===== config.mk =====
export PLATFORM = asap7
export DESIGN_NAME = decode_pipe
export DESIGN_NICKNAME = d
export VERILOG_FILES = /design/src/rtl/cpu_pkg.sv /design/src/rtl/regfile_bypass.sv /design/src/rtl/decode_pipe.sv
export SDC_FILE = /design/constraint.sdc
export NUM_CORES = 1
export LEC_CHECK = 0
export ABC_AREA = 0
export BUFFER_PORTS_ARGS = -buffer_cell BUFx2_ASAP7_75t_R
export CAP_MARGIN = 20
export CORE_ASPECT_RATIO = 1.75
export CORE_MARGIN = 2
export CORE_UTILIZATION = 45
export CORNER = TC
export DETAILED_ROUTE_END_ITERATION = 7
export HOLD_SLACK_MARGIN = 6.0
export PLACE_DENSITY_LB_ADDON = 0.1
export SLEW_MARGIN = 20
export SYNTH_ARGS = -nofsm -noshare
export SYNTH_HDL_FRONTEND = slang
export SYNTH_HIERARCHICAL = 1
export SYNTH_MINIMUM_KEEP_SIZE = 0
export SYNTH_SLANG_ARGS = --single-unit
export TNS_END_PERCENT = 30

===== constraint.sdc =====
# times in ps, capacitances in fF
create_clock -name clk -period 1350 [get_ports clk]
set_input_delay 67.5 -clock clk [delete_from_list [all_inputs] [get_ports clk]]
set_output_delay 67.5 -clock clk [all_outputs]
set_load 0.5 [all_outputs]

===== src/rtl/cpu_pkg.sv =====
// rtl/cpu_pkg.sv - shared widths, opcode constants and instruction field helpers
package cpu_pkg;

    localparam int DEF_DATA_W     = 16;
    localparam int DEF_REG_ADDR_W = 4;
    localparam int DEF_OPC_W      = 4;
    localparam int DEF_INST_W     = 16;
    localparam int DEF_PC_W       = 16;

    localparam logic [3:0] OPC_LOAD = 4'h8;
    localparam logic [3:0] OPC_IMM  = 4'h9;
    localparam logic [3:0] OPC_BR   = 4'hF;

    // Callers cast the 32-bit result down to the field width they need.
    function automatic logic [31:0] getField(input logic [31:0] word, input int lsb, input int width);
        logic [31:0] mask;
        mask = (32'h1 << width) - 32'h1;
        return (word >> lsb) & mask;
    endfunction

    function automatic logic [31:0] signExtend(input logic [31:0] value, input int width);
        logic [31:0] mask;
        mask = (32'h1 << width) - 32'h1;
        if (((value >> (width - 1)) & 32'h1) != 32'h0) begin
            return value | ~mask;
        end
        return value & mask;
    endfunction

endpackage


===== src/rtl/regfile_bypass.sv =====
// rtl/regfile_bypass.sv - register file with hard-wired R0 and write-back bypass
module regfile_bypass
    import cpu_pkg::*;
#(
    parameter int DATA_W = DEF_DATA_W,
    parameter int ADDR_W = DEF_REG_ADDR_W
) (
    input  logic              clk,
    input  logic              reset,
    input  logic              wrEn,
    input  logic [ADDR_W-1:0] wrAddr,
    input  logic [DATA_W-1:0] wrData,
    input  logic [ADDR_W-1:0] rdAddr1,
    input  logic [ADDR_W-1:0] rdAddr2,
    output logic [DATA_W-1:0] rdData1,
    output logic [DATA_W-1:0] rdData2
);

    localparam int NREG = 2 ** ADDR_W;

    logic [DATA_W-1:0] regs [NREG];
    logic              wrLive;

    assign wrLive = wrEn && (wrAddr != '0);

    always_ff @(posedge clk or posedge reset) begin
        if (reset) begin
            for (int i = 0; i < NREG; i++) begin
                regs[i] <= '0;
            end
        end else if (wrLive) begin
            regs[wrAddr] <= wrData;
        end
    end

    // A write landing this cycle is forwarded so decode never sees stale data.
    always_comb begin
        rdData1 = '0;
        if (rdAddr1 != '0) begin
            rdData1 = (wrLive && wrAddr == rdAddr1) ? wrData : regs[rdAddr1];
        end
    end

    always_comb begin
        rdData2 = '0;
        if (rdAddr2 != '0) begin
            rdData2 = (wrLive && wrAddr == rdAddr2) ? wrData : regs[rdAddr2];
        end
    end

endmodule


===== src/rtl/decode_pipe.sv =====
// rtl/decode_pipe.sv - decode stage: field split, operand read, branch resolve, hazard and D/E register
module decode_pipe
    import cpu_pkg::*;
#(
    parameter int               DATA_W     = DEF_DATA_W,
    parameter int               REG_ADDR_W = DEF_REG_ADDR_W,
    parameter int               OPC_W      = DEF_OPC_W,
    parameter int               INST_W     = DEF_INST_W,
    parameter int               PC_W       = DEF_PC_W,
    parameter logic [OPC_W-1:0] LOAD_OPC   = OPC_LOAD,
    parameter logic [OPC_W-1:0] IMM_OPC    = OPC_IMM,
    parameter logic [OPC_W-1:0] BR_OPC     = OPC_BR
) (
    input  logic                  clk,
    input  logic                  reset,
    input  logic                  in_valid,
    output logic                  in_ready,
    input  logic [INST_W-1:0]     inst_d,
    input  logic [PC_W-1:0]       pc_d,
    input  logic                  stall_i,
    input  logic                  flush_i,
    input  logic                  wb_en,
    input  logic [REG_ADDR_W-1:0] wb_addr,
    input  logic [DATA_W-1:0]     wb_data,
    output logic                  e_valid,
    output logic [OPC_W-1:0]      e_opcode,
    output logic [REG_ADDR_W-1:0] e_src1,
    output logic [REG_ADDR_W-1:0] e_src2,
    output logic [REG_ADDR_W-1:0] e_dest,
    output logic [DATA_W-1:0]     e_data1,
    output logic [DATA_W-1:0]     e_data2,
    output logic [PC_W-1:0]       e_pc,
    output logic                  br_take,
    output logic [PC_W-1:0]       br_target,
    output logic                  hazard_stall
);

    logic [OPC_W-1:0]      opcode;
    logic [REG_ADDR_W-1:0] src1;
    logic [REG_ADDR_W-1:0] src2;
    logic [REG_ADDR_W-1:0] dest;
    logic [DATA_W-1:0]     rfData1;
    logic [DATA_W-1:0]     rfData2;
    logic [DATA_W-1:0]     data2;
    logic                  isImm;
    logic                  isBr;
    logic                  loadHit;
    logic                  accept;
    logic                  squash;

    assign opcode = OPC_W'(getField(32'(inst_d), INST_W - OPC_W, OPC_W));
    assign src1   = REG_ADDR_W'(getField(32'(inst_d), 2 * REG_ADDR_W, REG_ADDR_W));
    assign src2   = REG_ADDR_W'(getField(32'(inst_d), REG_ADDR_W, REG_ADDR_W));
    assign dest   = REG_ADDR_W'(getField(32'(inst_d), 0, REG_ADDR_W));

    assign isImm = (opcode == IMM_OPC);
    assign isBr  = (opcode == BR_OPC);

    regfile_bypass #(
        .DATA_W (DATA_W),
        .ADDR_W (REG_ADDR_W)
    ) u_regfile (
        .clk     (clk),
        .reset   (reset),
        .wrEn    (wb_en),
        .wrAddr  (wb_addr),
        .wrData  (wb_data),
        .rdAddr1 (src1),
        .rdAddr2 (src2),
        .rdData1 (rfData1),
        .rdData2 (rfData2)
    );

    assign data2 = isImm ? DATA_W'(signExtend(32'(src2), REG_ADDR_W)) : rfData2;

    // The immediate form carries a constant in src2, so only src1 can depend on the load.
    assign loadHit = (e_dest == src1) || (!isImm && (e_dest == src2));
    assign hazard_stall = in_valid && e_valid && (e_opcode == LOAD_OPC) &&
                          (e_dest != '0) && loadHit && !isBr;

    assign in_ready  = !stall_i && !hazard_stall;
    assign accept    = in_valid && in_ready;
    assign br_take   = accept && isBr && !squash && !flush_i;
    assign br_target = pc_d + PC_W'(signExtend(32'(dest), REG_ADDR_W));

    always_ff @(posedge clk or posedge reset) begin
        if (reset) begin
            e_valid  <= 1'b0;
            e_opcode <= '0;
            e_src1   <= '0;
            e_src2   <= '0;
            e_dest   <= '0;
            e_data1  <= '0;
            e_data2  <= '0;
            e_pc     <= '0;
            squash   <= 1'b0;
        end else if (flush_i) begin
            e_valid <= 1'b0;
            squash  <= 1'b0;
        end else if (stall_i) begin
            e_valid <= e_valid;
        end else if (hazard_stall) begin
            e_valid <= 1'b0;
        end else if (accept) begin
            e_valid  <= !squash;
            e_opcode <= opcode;
            e_src1   <= src1;
            e_src2   <= src2;
            e_dest   <= dest;
            e_data1  <= rfData1;
            e_data2  <= data2;
            e_pc     <= pc_d;
            // A branch in the shadow is itself killed and must not arm another squash.
            squash   <= isBr && !squash;
        end else begin
            e_valid <= 1'b0;
        end
    end

endmodule


==> impl_metrics.tcl, run 1 <==
set metrics [dict create \
    outcome "finished, final reports clean" \
    grt_pass1_wl_mm 11.7 \
    global_route.usage.total_pct 10.8 \
    cts_repair_resize_count 0 \
    final.hold.worst_slack_ps 13.4 \
    synth.lib_cells_used.distinct 39 \
    final_design_area_no_fill_um2 313 \
    synth_top_area_cell "DFFASRHQNx1_ASAP7_75t_R" \
    irDropWorstVdd_uv 1080 \
    core.rowCount 123 \
    die_h_um 37.4 \
    dp.final_hpwl_mm 5.13 \
    ctsRootBufferMaster "BUFx8_ASAP7_75t_R" \
    coreArea_um2 631 \
    route.antenna.remaining_nets 0 \
    synthTopCellsByArea "DFFASRHQNx1_ASAP7_75t_R 40%, OA21x2_ASAP7_75t_R 13%, NAND2x1_ASAP7_75t_R 12%" \
    drt_pass1_iterations 4 \
    vias_per_cell 7.89 \
    synth_top_area_share_pct 40.4 \
    placed_area_um2 305 \
    buffer_ports.inserted 141 \
    cp_data_required_time_ps 1419 \
    grt_pass1_vias 18700 \
    start_kind "flop" \
    initial_utilization_pct 45.5 \
    drt_wl_total_mm 8.07 \
    tritoncts_num_sinks 306 \
    ctsLongestPathBuffers 3 \
    crit_path_max_fanout 103 \
    tritoncts "done" \
    pin_count_of_the_biggest_net_entering_global_routing 104 \
    die_outline_area_um2 864 \
    critPathCaptureType "flop" \
    finalHoldViolations 0 \
    setup_tns_ps 0 \
    worst_ep_arrival_time_ps 543 \
    power.static_leakage_uw 0.219 \
    worst_skew_pair.late_latency_ps 89 \
    drc 0 \
    slew_violations 0 \
    clkSlewWorstSetupHoldPaths_ps 17 \
    synth-adder-area-share_pct 0.162 \
    synth_warnings 33 \
    worst-setup-path-type "reg -> reg" \
    seq_area_frac_synth_pct 40.4 \
    die-width_um 23.1 \
    grt_overflow_total 0 \
    setup_repair_after_global_routing_missed_its_margin "no" \
    drt-wirelength-per-cell_um 2.98 \
    post-route-period-util_pct 35.1 \
    synth_comb_area_leader "compound AO/OA/AOI/OAI gates" \
    post_synth_xor_area_fraction_pct 2.36 \
    dp.cells 2662 \
    layout_cell_share_with_drive_strength_beyond_1_pct 35.6 \
    clock_skew_ps 8.11 \
    setup_violations 0 \
    gpl.final_weighted_congestion 0.576 \
    cts-buffers-inserted 17 \
    cap_violations 0 \
    total_number_of_vias 21400 \
    ios 142 \
    diodes 0 \
    power_density_nw_per_um2 2780 \
    syn_area_um2 287 \
    flow.area_growth_from_synthesis_pct 9.08 \
    final_cell_count_no_fill 2706 \
    hold_class "in -> reg" \
    synth_compound_gate_area_share_pct 28.2 \
    synth-simple-area-share_pct 20.8 \
    period_minus_slack_ps 474 \
    synthesis.area_per_instance_um2 0.135 \
    number_of_nets_in_the_final_layout 2511 \
    synth_cells 2124 \
    max_clk_rate_mhz 2110 \
    ctsHtreeMaxLevel 1 \
    timing.slew.headroom_pct 28.3 \
    postSynthRegisterBits 306 \
    worst_pin_slew_ps 229 \
    dr.first_iter.drc_count 497 \
]
==> what timing repair did <==
| item | CTS | global route |
|---|---|---|
| endpoints found under the hold margin | 24 | 0 |
| hold buffers | 15 | 0 |
| setup buffers | 0 | 0 |
==> layout by cell type (no fill, tap or decap), types with 2 or more instances in the layout <==
cell type                  n
OR4x1_ASAP7_75t_R         16
OR2x2_ASAP7_75t_R         26
INVx2_ASAP7_75t_R          8
NOR3x1_ASAP7_75t_R         2
OR5x1_ASAP7_75t_R          5
AOI21x1_ASAP7_75t_R        5
MAJx2_ASAP7_75t_R          2
XOR2x2_ASAP7_75t_R        11
XNOR2x2_ASAP7_75t_R       29
OA21x2_ASAP7_75t_R       352
BUFx10_ASAP7_75t_R         3
OA211x2_ASAP7_75t_R       81
AO22x1_ASAP7_75t_R         5
NAND2x2_ASAP7_75t_R        2
BUFx16f_ASAP7_75t_R       16
XNOR2x1_ASAP7_75t_R        2
OA22x2_ASAP7_75t_R        12
AO21x1_ASAP7_75t_R       176
NOR2x1_ASAP7_75t_R        40
TIEHIx1_ASAP7_75t_R      306
DFFASRHQNx1_ASAP7_75t_R  306
BUFx2_ASAP7_75t_R        155
NAND2x1_ASAP7_75t_R      393
BUFx8_ASAP7_75t_R          8
OR3x1_ASAP7_75t_R         29
AND3x1_ASAP7_75t_R        13
AND4x1_ASAP7_75t_R         8
AO221x1_ASAP7_75t_R       34
BUFx6f_ASAP7_75t_R         4
AND2x2_ASAP7_75t_R       132
INVx1_ASAP7_75t_R        158
AND2x4_ASAP7_75t_R         5
AOI22x1_ASAP7_75t_R       57
BUFx3_ASAP7_75t_R         23
AO32x1_ASAP7_75t_R        28
==> state kept, by name, summed over array words and instances, names as in the netlist <==
| register | flops |
|---|---|
| u_regfile/regs | 240 |
| e_src1 | 4 |
| e_valid | 1 |
| e_pc | 16 |
| squash | 1 |
| e_opcode | 4 |
| e_dest | 4 |
| e_src2 | 4 |
| e_data2 | 16 |
| e_data1 | 16 |
==> through the flow <==
step                      setup slack (ps)  total power, µW  util, %
after floorplan                        621              630        -
after global placement                 844              676     48.3
after detailed placement               838              678     48.3
after CTS                              896              873     49.5
after global routing                   874              898     49.6
final                                  876              872     49.6
==> where the power goes <==
part | leakage (µW) | internal (µW) | switching, µW | total (µW)
combinational | 0.149 | 166 | 127 | 293
sequential | 0.0590 | 327 | 56.0 | 383
clock | 0.0103 | 102 | 94.5 | 196
==> routing by layer <==
layer	global-route usage (%)	routed length, µm	vias up
M1	-	-	7521
M2	23.7	2880	12400
M3	24.8	4370	1329
M4	1.60	656	107
M5	1.72	155	0
M6	0	0	0
M7	0.0129	0	-
==> critical path, stage by stage (launching register included) <==
cell and delay [ps]:
DFFASRHQNx1_ASAP7_75t_R 89, XOR2x2_ASAP7_75t_R 46, AND4x1_ASAP7_75t_R 35, AO211x2_ASAP7_75t_R 29, AO21x2_ASAP7_75t_R 67, BUFx6f_ASAP7_75t_R 79
OA21x2_ASAP7_75t_R 50
==> cell type report <==
type / instances / area (µm²)
multi-input cells: 1470 / 148
fillers: 3297 / 318
well taps: 246 / 7.17
inverters: 167 / 7.46
clock buffers: 26 / 6.58
clock inverters: 1 / 0.146
flip-flops and latches: 306 / 116
tie cells: 306 / 13.4
repair buffers: 184 / 14.6
==> cell families (layout without fill, tap and decap cells) <==
family / count (synthesis) / after routing
adder cells (fa/ha/maj): 3 / 3
other: 2 / 306
AND/OR/NAND/NOR: 672 / 672
flip-flops: 306 / 306
XOR/XNOR: 42 / 42
AO/OA/AOI/OAI: 753 / 753
buffers and inverters: 346 / 378
==> final timing paths <==
check	cells past startpoint	slack, ps	startpoint	endpoint
max	6	876	e_dest[3]$_DFFE_PP0P_	e_pc[15]$_DFFE_PP0P_
min reg2reg	2	70	u_regfile/regs[85]$_DFFE_PP0P_	u_regfile/regs[85]$_DFFE_PP0P_
min	2	13	inst_d[5]	e_src2[1]$_DFFE_PP0P_
max reg2reg	6	876	e_dest[3]$_DFFE_PP0P_	e_pc[15]$_DFFE_PP0P_
min in group asynchronous	4	25	reset	e_opcode[3]$_DFFE_PP0P_
max in group asynchronous	6	1115	reset	u_regfile/regs[143]$_DFFE_PP0P_
==> cell usage after synthesis, drive strengths merged <==
| cell type | number |
|---|---|
| AND2 | 137 |
| AND3 | 13 |
| AND4 | 8 |
| AND5 | 1 |
| AO21 | 177 |
| AO211 | 1 |
| AO22 | 5 |
| AO221 | 34 |
| AO32 | 28 |
| AOI21 | 5 |
| AOI22 | 57 |
| BUF | 179 |
| DFFASRHQN | 306 |
| FA | 1 |
| INV | 167 |
| MAJ | 2 |
| NAND2 | 395 |
| NOR2 | 40 |
| NOR3 | 2 |
| OA21 | 352 |
| OA211 | 81 |
| OA22 | 12 |
| OA31 | 1 |
| OR2 | 26 |
| OR3 | 29 |
| OR4 | 16 |
| OR5 | 5 |
| TIEHI | 2 |
| XNOR2 | 31 |
| XOR2 | 11 |
No activity file was read; power rests on OpenSTA's default activity.
==> run 2, diff against run 1 <==
==> constraint.sdc (replaced) <==
# times in ps, capacitances in fF
create_clock -name clk -period 470 [get_ports clk]
set_input_delay 23.5 -clock clk [delete_from_list [all_inputs] [get_ports clk]]
set_output_delay 23.5 -clock clk [all_outputs]
set_load 0.5 [all_outputs]
==> impl_metrics.tcl, run 2 (synthesized netlist as in run 1, its figures left out) <==
set metrics [dict create \
    outcome "finished, final reports clean" \
    worst_ep_arrival_time_ps 472 \
    setup_violations 0 \
    clock_skew_ps 7.09 \
    worstReg2RegEnd "e_pc[10]$_DFFE_PP0P_" \
    ctsLongestPathBuffers 3 \
    dp.final_hpwl_mm 5.71 \
    ios 142 \
    utilization_pct 51.3 \
    diodes 0 \
    ctsRootBufferMaster "BUFx8_ASAP7_75t_R" \
    global_route.usage.total_pct 11.7 \
    pin_count_of_the_biggest_net_entering_global_routing 129 \
    wl_m4_um 700 \
    cap_violations 0 \
    grt_overflow_total 0 \
    core.rowCount 123 \
    top_register "u_regfile/regs" \
    worst-setup-path-type "reg -> reg" \
    start_kind "flop" \
    die-width_um 23.1 \
    flow.area_growth_from_synthesis_pct 12.8 \
    timing.critical_path.cells "XOR2x2 -> AND4x1 -> AO211x2 -> AO21x2 -> BUFx24 -> OA21x2 -> BUFx2" \
    coreArea_um2 631 \
    post-route-period-util_pct 84.7 \
    layout_cell_share_with_drive_strength_beyond_1_pct 39.1 \
    drc 0 \
    clkSlewWorstSetupHoldPaths_ps 18 \
    ff2ff_setup_slack_ps 72 \
    worst_skew_pair.late_latency_ps 89 \
    power.static_leakage_uw 0.231 \
    hold_class "in -> reg" \
    worst_pin_slew_ps 219 \
    p_sw_uw 824 \
    drt_pass1_iterations 4 \
    buffer_ports.inserted 141 \
    critPathMaxStageDelay_ps 89 \
    dr_wl_m3_mm 4.74 \
    reg2reg_depth 7 \
    cp_data_required_time_ps 543 \
    tritoncts "done" \
    mostFrequentLayoutCell "NAND2x1_ASAP7_75t_R" \
    power_density_nw_per_um2 7820 \
    largest_register_ff_count 240 \
    crit_path_max_fanout 128 \
    sequentialPowerShare_pct 43.5 \
    period_minus_slack_ps 398 \
    grt_pass1_vias 19400 \
    irDropWorstVdd_uv 3580 \
    power.share.switching_pct 32.5 \
    total_number_of_vias 22100 \
    setup_tns_ps 0 \
    wl_m2_mm 2.94 \
    layout_common_cells "393 x NAND2x1_ASAP7_75t_R, 352 x OA21x2_ASAP7_75t_R, 306 x DFFASRHQNx1_ASAP7_75t_R, 306 x TIEHIx1_ASAP7_75t_R, 283 x BUFx2_ASAP7_75t_R" \
    fillers 3348 \
    ctsHtreeMaxLevel 1 \
    cts-buffers-inserted 17 \
    die_h_um 37.4 \
    critPathCaptureType "flop" \
    clock_power_share_pct 21.7 \
    min-delay-start "inst_d[14]" \
    placed_area_um2 307 \
    worst-path-buf-inv 2 \
    die_outline_area_um2 864 \
    p_int_uw 1710 \
    drt_wl_total_mm 8.69 \
    drt-wirelength-per-cell_um 3.05 \
    tritoncts_num_sinks 306 \
    slew_violations 0 \
    gpl.final_weighted_congestion 0.582 \
    initial_utilization_pct 45.5 \
    worst_path_max_delay_cell "DFFASRHQNx1_ASAP7_75t_R" \
    p_comb_share_pct 34.8 \
    vias_per_cell 7.77 \
    post_cts.repair.setup_buffers 0 \
    whs_path_depth 5 \
    timing.slew.headroom_pct 31.5 \
    cell_family_with_the_largest_share_of_critical_path_delay "compound AO/OA/AOI/OAI gates" \
    number_of_nets_in_the_final_layout 2650 \
    worstHoldEndpoint "e_opcode[2]$_DFFE_PP0P_" \
    max_clk_rate_mhz 2510 \
    grt_pass1_wl_mm 12.5 \
    final_design_area_no_fill_um2 324 \
    setup_repair_after_global_routing_missed_its_margin "no" \
    timing.rr.start "e_dest[3]$_DFFE_PP0P_" \
    dr.first_iter.drc_count 692 \
    route.antenna.remaining_nets 0 \
    finalPower_uw 2540 \
    finalHoldViolations 0 \
]
## run 2: worst max path at each step
stage	from	to	slack, ps	depth (start not counted)
2_1_floorplan	reset	u_regfile/regs[0]$_DFFE_PP0P_	124	1
4_1_cts	e_dest[3]$_DFFE_PP0P_	e_pc[10]$_DFFE_PP0P_	90	7
6_report	e_dest[3]$_DFFE_PP0P_	e_pc[10]$_DFFE_PP0P_	72	7
3_3_place_gp	inst_d[7]	e_data2[2]$_DFFE_PP0P_	109	9
5_1_grt	e_dest[3]$_DFFE_PP0P_	e_pc[15]$_DFFE_PP0P_	69	7
3_5_place_dp	inst_d[7]	e_data2[0]$_DFFE_PP0P_	109	9
## run 2: per-layer routing
metal	part of all wire (%)	GRT usage [%]	vias to the layer above
M1	-	-	7801
M6	0	0	0
M3	55	26.9	1399
M2	34	24.3	12800
M4	8.1	1.91	140
M7	0	0	-
M5	3.5	2.97	0
## run 2: cell type report
class / instances / area, µm² / area share, %
multi-input cells: 1470 / 148 / 45.7
flip-flops and latches: 306 / 116 / 35.8
repair buffers: 323 / 25.5 / 7.88
tie cells: 306 / 13.4 / 4.13
inverters: 167 / 7.49 / 2.31
well taps: 246 / 7.17 / 2.21
clock buffers: 25 / 6.07 / 1.87
clock inverters: 4 / 0.394 / 0.122
## run 2: metrics by stage
stage	std cells	setup slack, ps	hold WS (ps)
after floorplan	2428	124	18.1
after global placement	2677	109	40.8
after detailed placement	2677	109	41.5
after CTS	2845	89.7	6.25
after global routing	2847	69.1	6.87
final	2847	71.7	12.2
## run 2: worst register-to-register path: cells and delay by family (launching register included)
kind,cells,stage delay (ps)
flops,1,89
xor+xnor,1,49
simple gates,1,36
buf+inv,2,54
compound gates,3,156
## run 2: timing repair
| item | in CTS | in global routing |
|---|---|---|
| endpoints found under the hold margin | 403 | 16 |
| hold buffers | 139 | 1 |
| resized for setup | 0 | 0 |
## run 2: power by group through the flow
stage / logic (µW) / registers (µW) / clock network [µW]
after floorplan: 709 / 1100 / 0
after global placement: 842 / 1120 / 0
after detailed placement: 845 / 1120 / 0
after CTS: 879 / 1100 / 553
after global routing: 923 / 1110 / 573
final: 883 / 1100 / 549
==> run 3, diff against run 2 <==
==> constraint.sdc (replaced) <==
# times in ps, capacitances in fF
create_clock -name clk -period 375 [get_ports clk]
set_input_delay 18.75 -clock clk [delete_from_list [all_inputs] [get_ports clk]]
set_output_delay 18.75 -clock clk [all_outputs]
set_load 0.5 [all_outputs]
==> impl_metrics.tcl, run 3 (synthesized netlist as in run 1, its figures left out) <==
set metrics [dict create \
    final.hold.worst_slack_ps 14.9 \
    irDropWorstVdd_uv 4350 \
    p_comb_share_pct 34.5 \
    tritoncts "done" \
    grt_pass1_vias 19200 \
    fillers 3375 \
    post_cts.repair.setup_buffers 0 \
    initial_utilization_pct 45.5 \
    layout_cell_share_with_drive_strength_beyond_1_pct 39.8 \
    crit_path_max_fanout 46 \
    total_number_of_vias 21900 \
    clock_power_share_pct 22.4 \
    p_int_uw 2180 \
    diodes 0 \
    dr.first_iter.drc_count 534 \
    pin_count_of_the_biggest_net_entering_global_routing 72 \
    period_minus_slack_ps 372 \
    dp.final_hpwl_mm 5.49 \
    worst-setup-path-type "reg -> reg" \
    buffer_ports.inserted 141 \
    setup_tns_ps 0 \
    worst_skew_pair.late_latency_ps 90 \
    final_critical_path_setup_slack_ps 2.68 \
    gpl.final_weighted_congestion 0.587 \
    coreArea_um2 631 \
    power.share.switching_pct 31.7 \
    final_design_area_no_fill_um2 327 \
    critPathCaptureType "flop" \
    ctsLongestPathBuffers 3 \
    utilization_pct 51.8 \
    placed_area_um2 309 \
    ctsHtreeMaxLevel 1 \
    critPathMaxStageDelay_ps 83 \
    power.static_leakage_uw 0.234 \
    dr_wl_m3_mm 4.51 \
    worst_ep_arrival_time_ps 438 \
    ctsRootBufferMaster "BUFx8_ASAP7_75t_R" \
    wl_m2_mm 2.80 \
    worst_pin_slew_ps 246 \
    sequentialPowerShare_pct 43.1 \
    max_clk_rate_mhz 2690 \
    number_of_nets_in_the_final_layout 2684 \
    outcome "finished, final reports clean" \
    timing.critical_path.cells "XOR2x2 -> AND4x1 -> AO211x2 -> AO21x2 -> BUFx6f -> OA21x2 -> BUFx2" \
    p_sw_uw 1010 \
    slew_violations 0 \
    setup_repair_after_global_routing_missed_its_margin "no" \
    clock_skew_ps 9.52 \
    vias_per_cell 7.62 \
    top_register "u_regfile/regs" \
    grt_pass1_wl_mm 12.0 \
    layout_common_cells "393 x NAND2x1_ASAP7_75t_R, 352 x OA21x2_ASAP7_75t_R, 306 x DFFASRHQNx1_ASAP7_75t_R, 306 x TIEHIx1_ASAP7_75t_R, 287 x BUFx2_ASAP7_75t_R" \
    mostFrequentLayoutCell "NAND2x1_ASAP7_75t_R" \
    dpl_ws_ps 43.1 \
    global_route.usage.total_pct 11.0 \
    clkSlewWorstSetupHoldPaths_ps 17 \
    timing.slew.headroom_pct 23.2 \
    cp_data_required_time_ps 441 \
    worst-path-buf-inv 2 \
    drt_wl_total_mm 8.24 \
    drc 0 \
    drt-wirelength-per-cell_um 2.86 \
    cts-buffers-inserted 17 \
    grt_overflow_total 0 \
    flow.area_growth_from_synthesis_pct 13.9 \
    post-route-period-util_pct 99.3 \
    die-width_um 23.1 \
    hold_class "in -> reg" \
    tritoncts_num_sinks 306 \
    core.rowCount 123 \
    worst_path_max_delay_cell "DFFASRHQNx1_ASAP7_75t_R" \
    ios 142 \
    wl_m4_um 691 \
    die_outline_area_um2 864 \
    cell_family_with_the_largest_share_of_critical_path_delay "compound AO/OA/AOI/OAI gates" \
    finalHoldViolations 0 \
    setup_violations 0 \
    power_density_nw_per_um2 9770 \
    largest_register_ff_count 240 \
    start_kind "flop" \
    route.antenna.remaining_nets 0 \
    cap_violations 0 \
    drt_pass1_iterations 5 \
    die_h_um 37.4 \
]
-- run 3: worst register-to-register path: cells and delay by family (launching register included) --
family / cells / stage delay [ps]
buf+inv: 2 / 47
xor+xnor: 1 / 44
flops: 1 / 83
compound gates: 3 / 143
simple gates: 1 / 35
-- run 3: repair_timing --
| item | CTS | global route |
|---|---|---|
| resized for setup | 0 | 0 |
| hold endpoints to repair | 356 | 0 |
| hold buffers | 148 | 0 |
-- run 3: final cells by class --
| type | count | area, µm² | share of cell area (%) |
|---|---|---|---|
| inverters | 167 | 7.49 | 2.29 |
| clock inverters | 2 | 0.146 | 0.0446 |
| clock buffers | 26 | 6.71 | 2.05 |
| well taps | 246 | 7.17 | 2.19 |
| multi-input cells | 1470 | 148 | 45.2 |
| repair buffers | 357 | 28.2 | 8.61 |
| flip-flops and latches | 306 | 116 | 35.5 |
| tie cells | 306 | 13.4 | 4.09 |
-- run 3: metrics by stage --
stage / std cells / total power [µW]
final: 2880 / 3200
after global routing: 2880 / 3290
after CTS: 2880 / 3200
after detailed placement: 2704 / 2460
after global placement: 2704 / 2450
after floorplan: 2428 / 2260
-- run 3: per-layer routing --
layer	share of wire (%)	track usage (%)	vias up
M7	0	0	-
M6	0	0	0
M5	2.9	2.35	0
M4	8.4	1.82	122
M3	55	25.8	1287
M2	34	23.0	12700
M1	-	-	7868
-- run 3: power groups by stage --
| stage | combinational [µW] | clock (µW) | sequential (µW) |
|---|---|---|---|
| floorplan | 889 | 0 | 1370 |
| global placement | 1050 | 0 | 1400 |
| detailed placement | 1060 | 0 | 1400 |
| CTS | 1100 | 722 | 1380 |
| global route | 1150 | 746 | 1390 |
| finish | 1100 | 714 | 1380 |
-- run 3: path summary, 6_finish.rpt --
path	from	endpoint	slack (ps)	depth (start not counted)
worst min-delay path	pc_d[1]	e_pc[1]$_DFFE_PP0P_	15	5
worst max-delay path	e_dest[3]$_DFFE_PP0P_	e_pc[11]$_DFFE_PP0P_	3	7
max in group asynchronous	reset	e_pc[11]$_DFFE_PP0P_	237	6
min in group asynchronous	reset	e_src2[3]$_DFFE_PP0P_	15	5
worst min register to register	u_regfile/regs[95]$_DFFE_PP0P_	u_regfile/regs[95]$_DFFE_PP0P_	70	2
worst max register to register	e_dest[3]$_DFFE_PP0P_	e_pc[11]$_DFFE_PP0P_	3	7
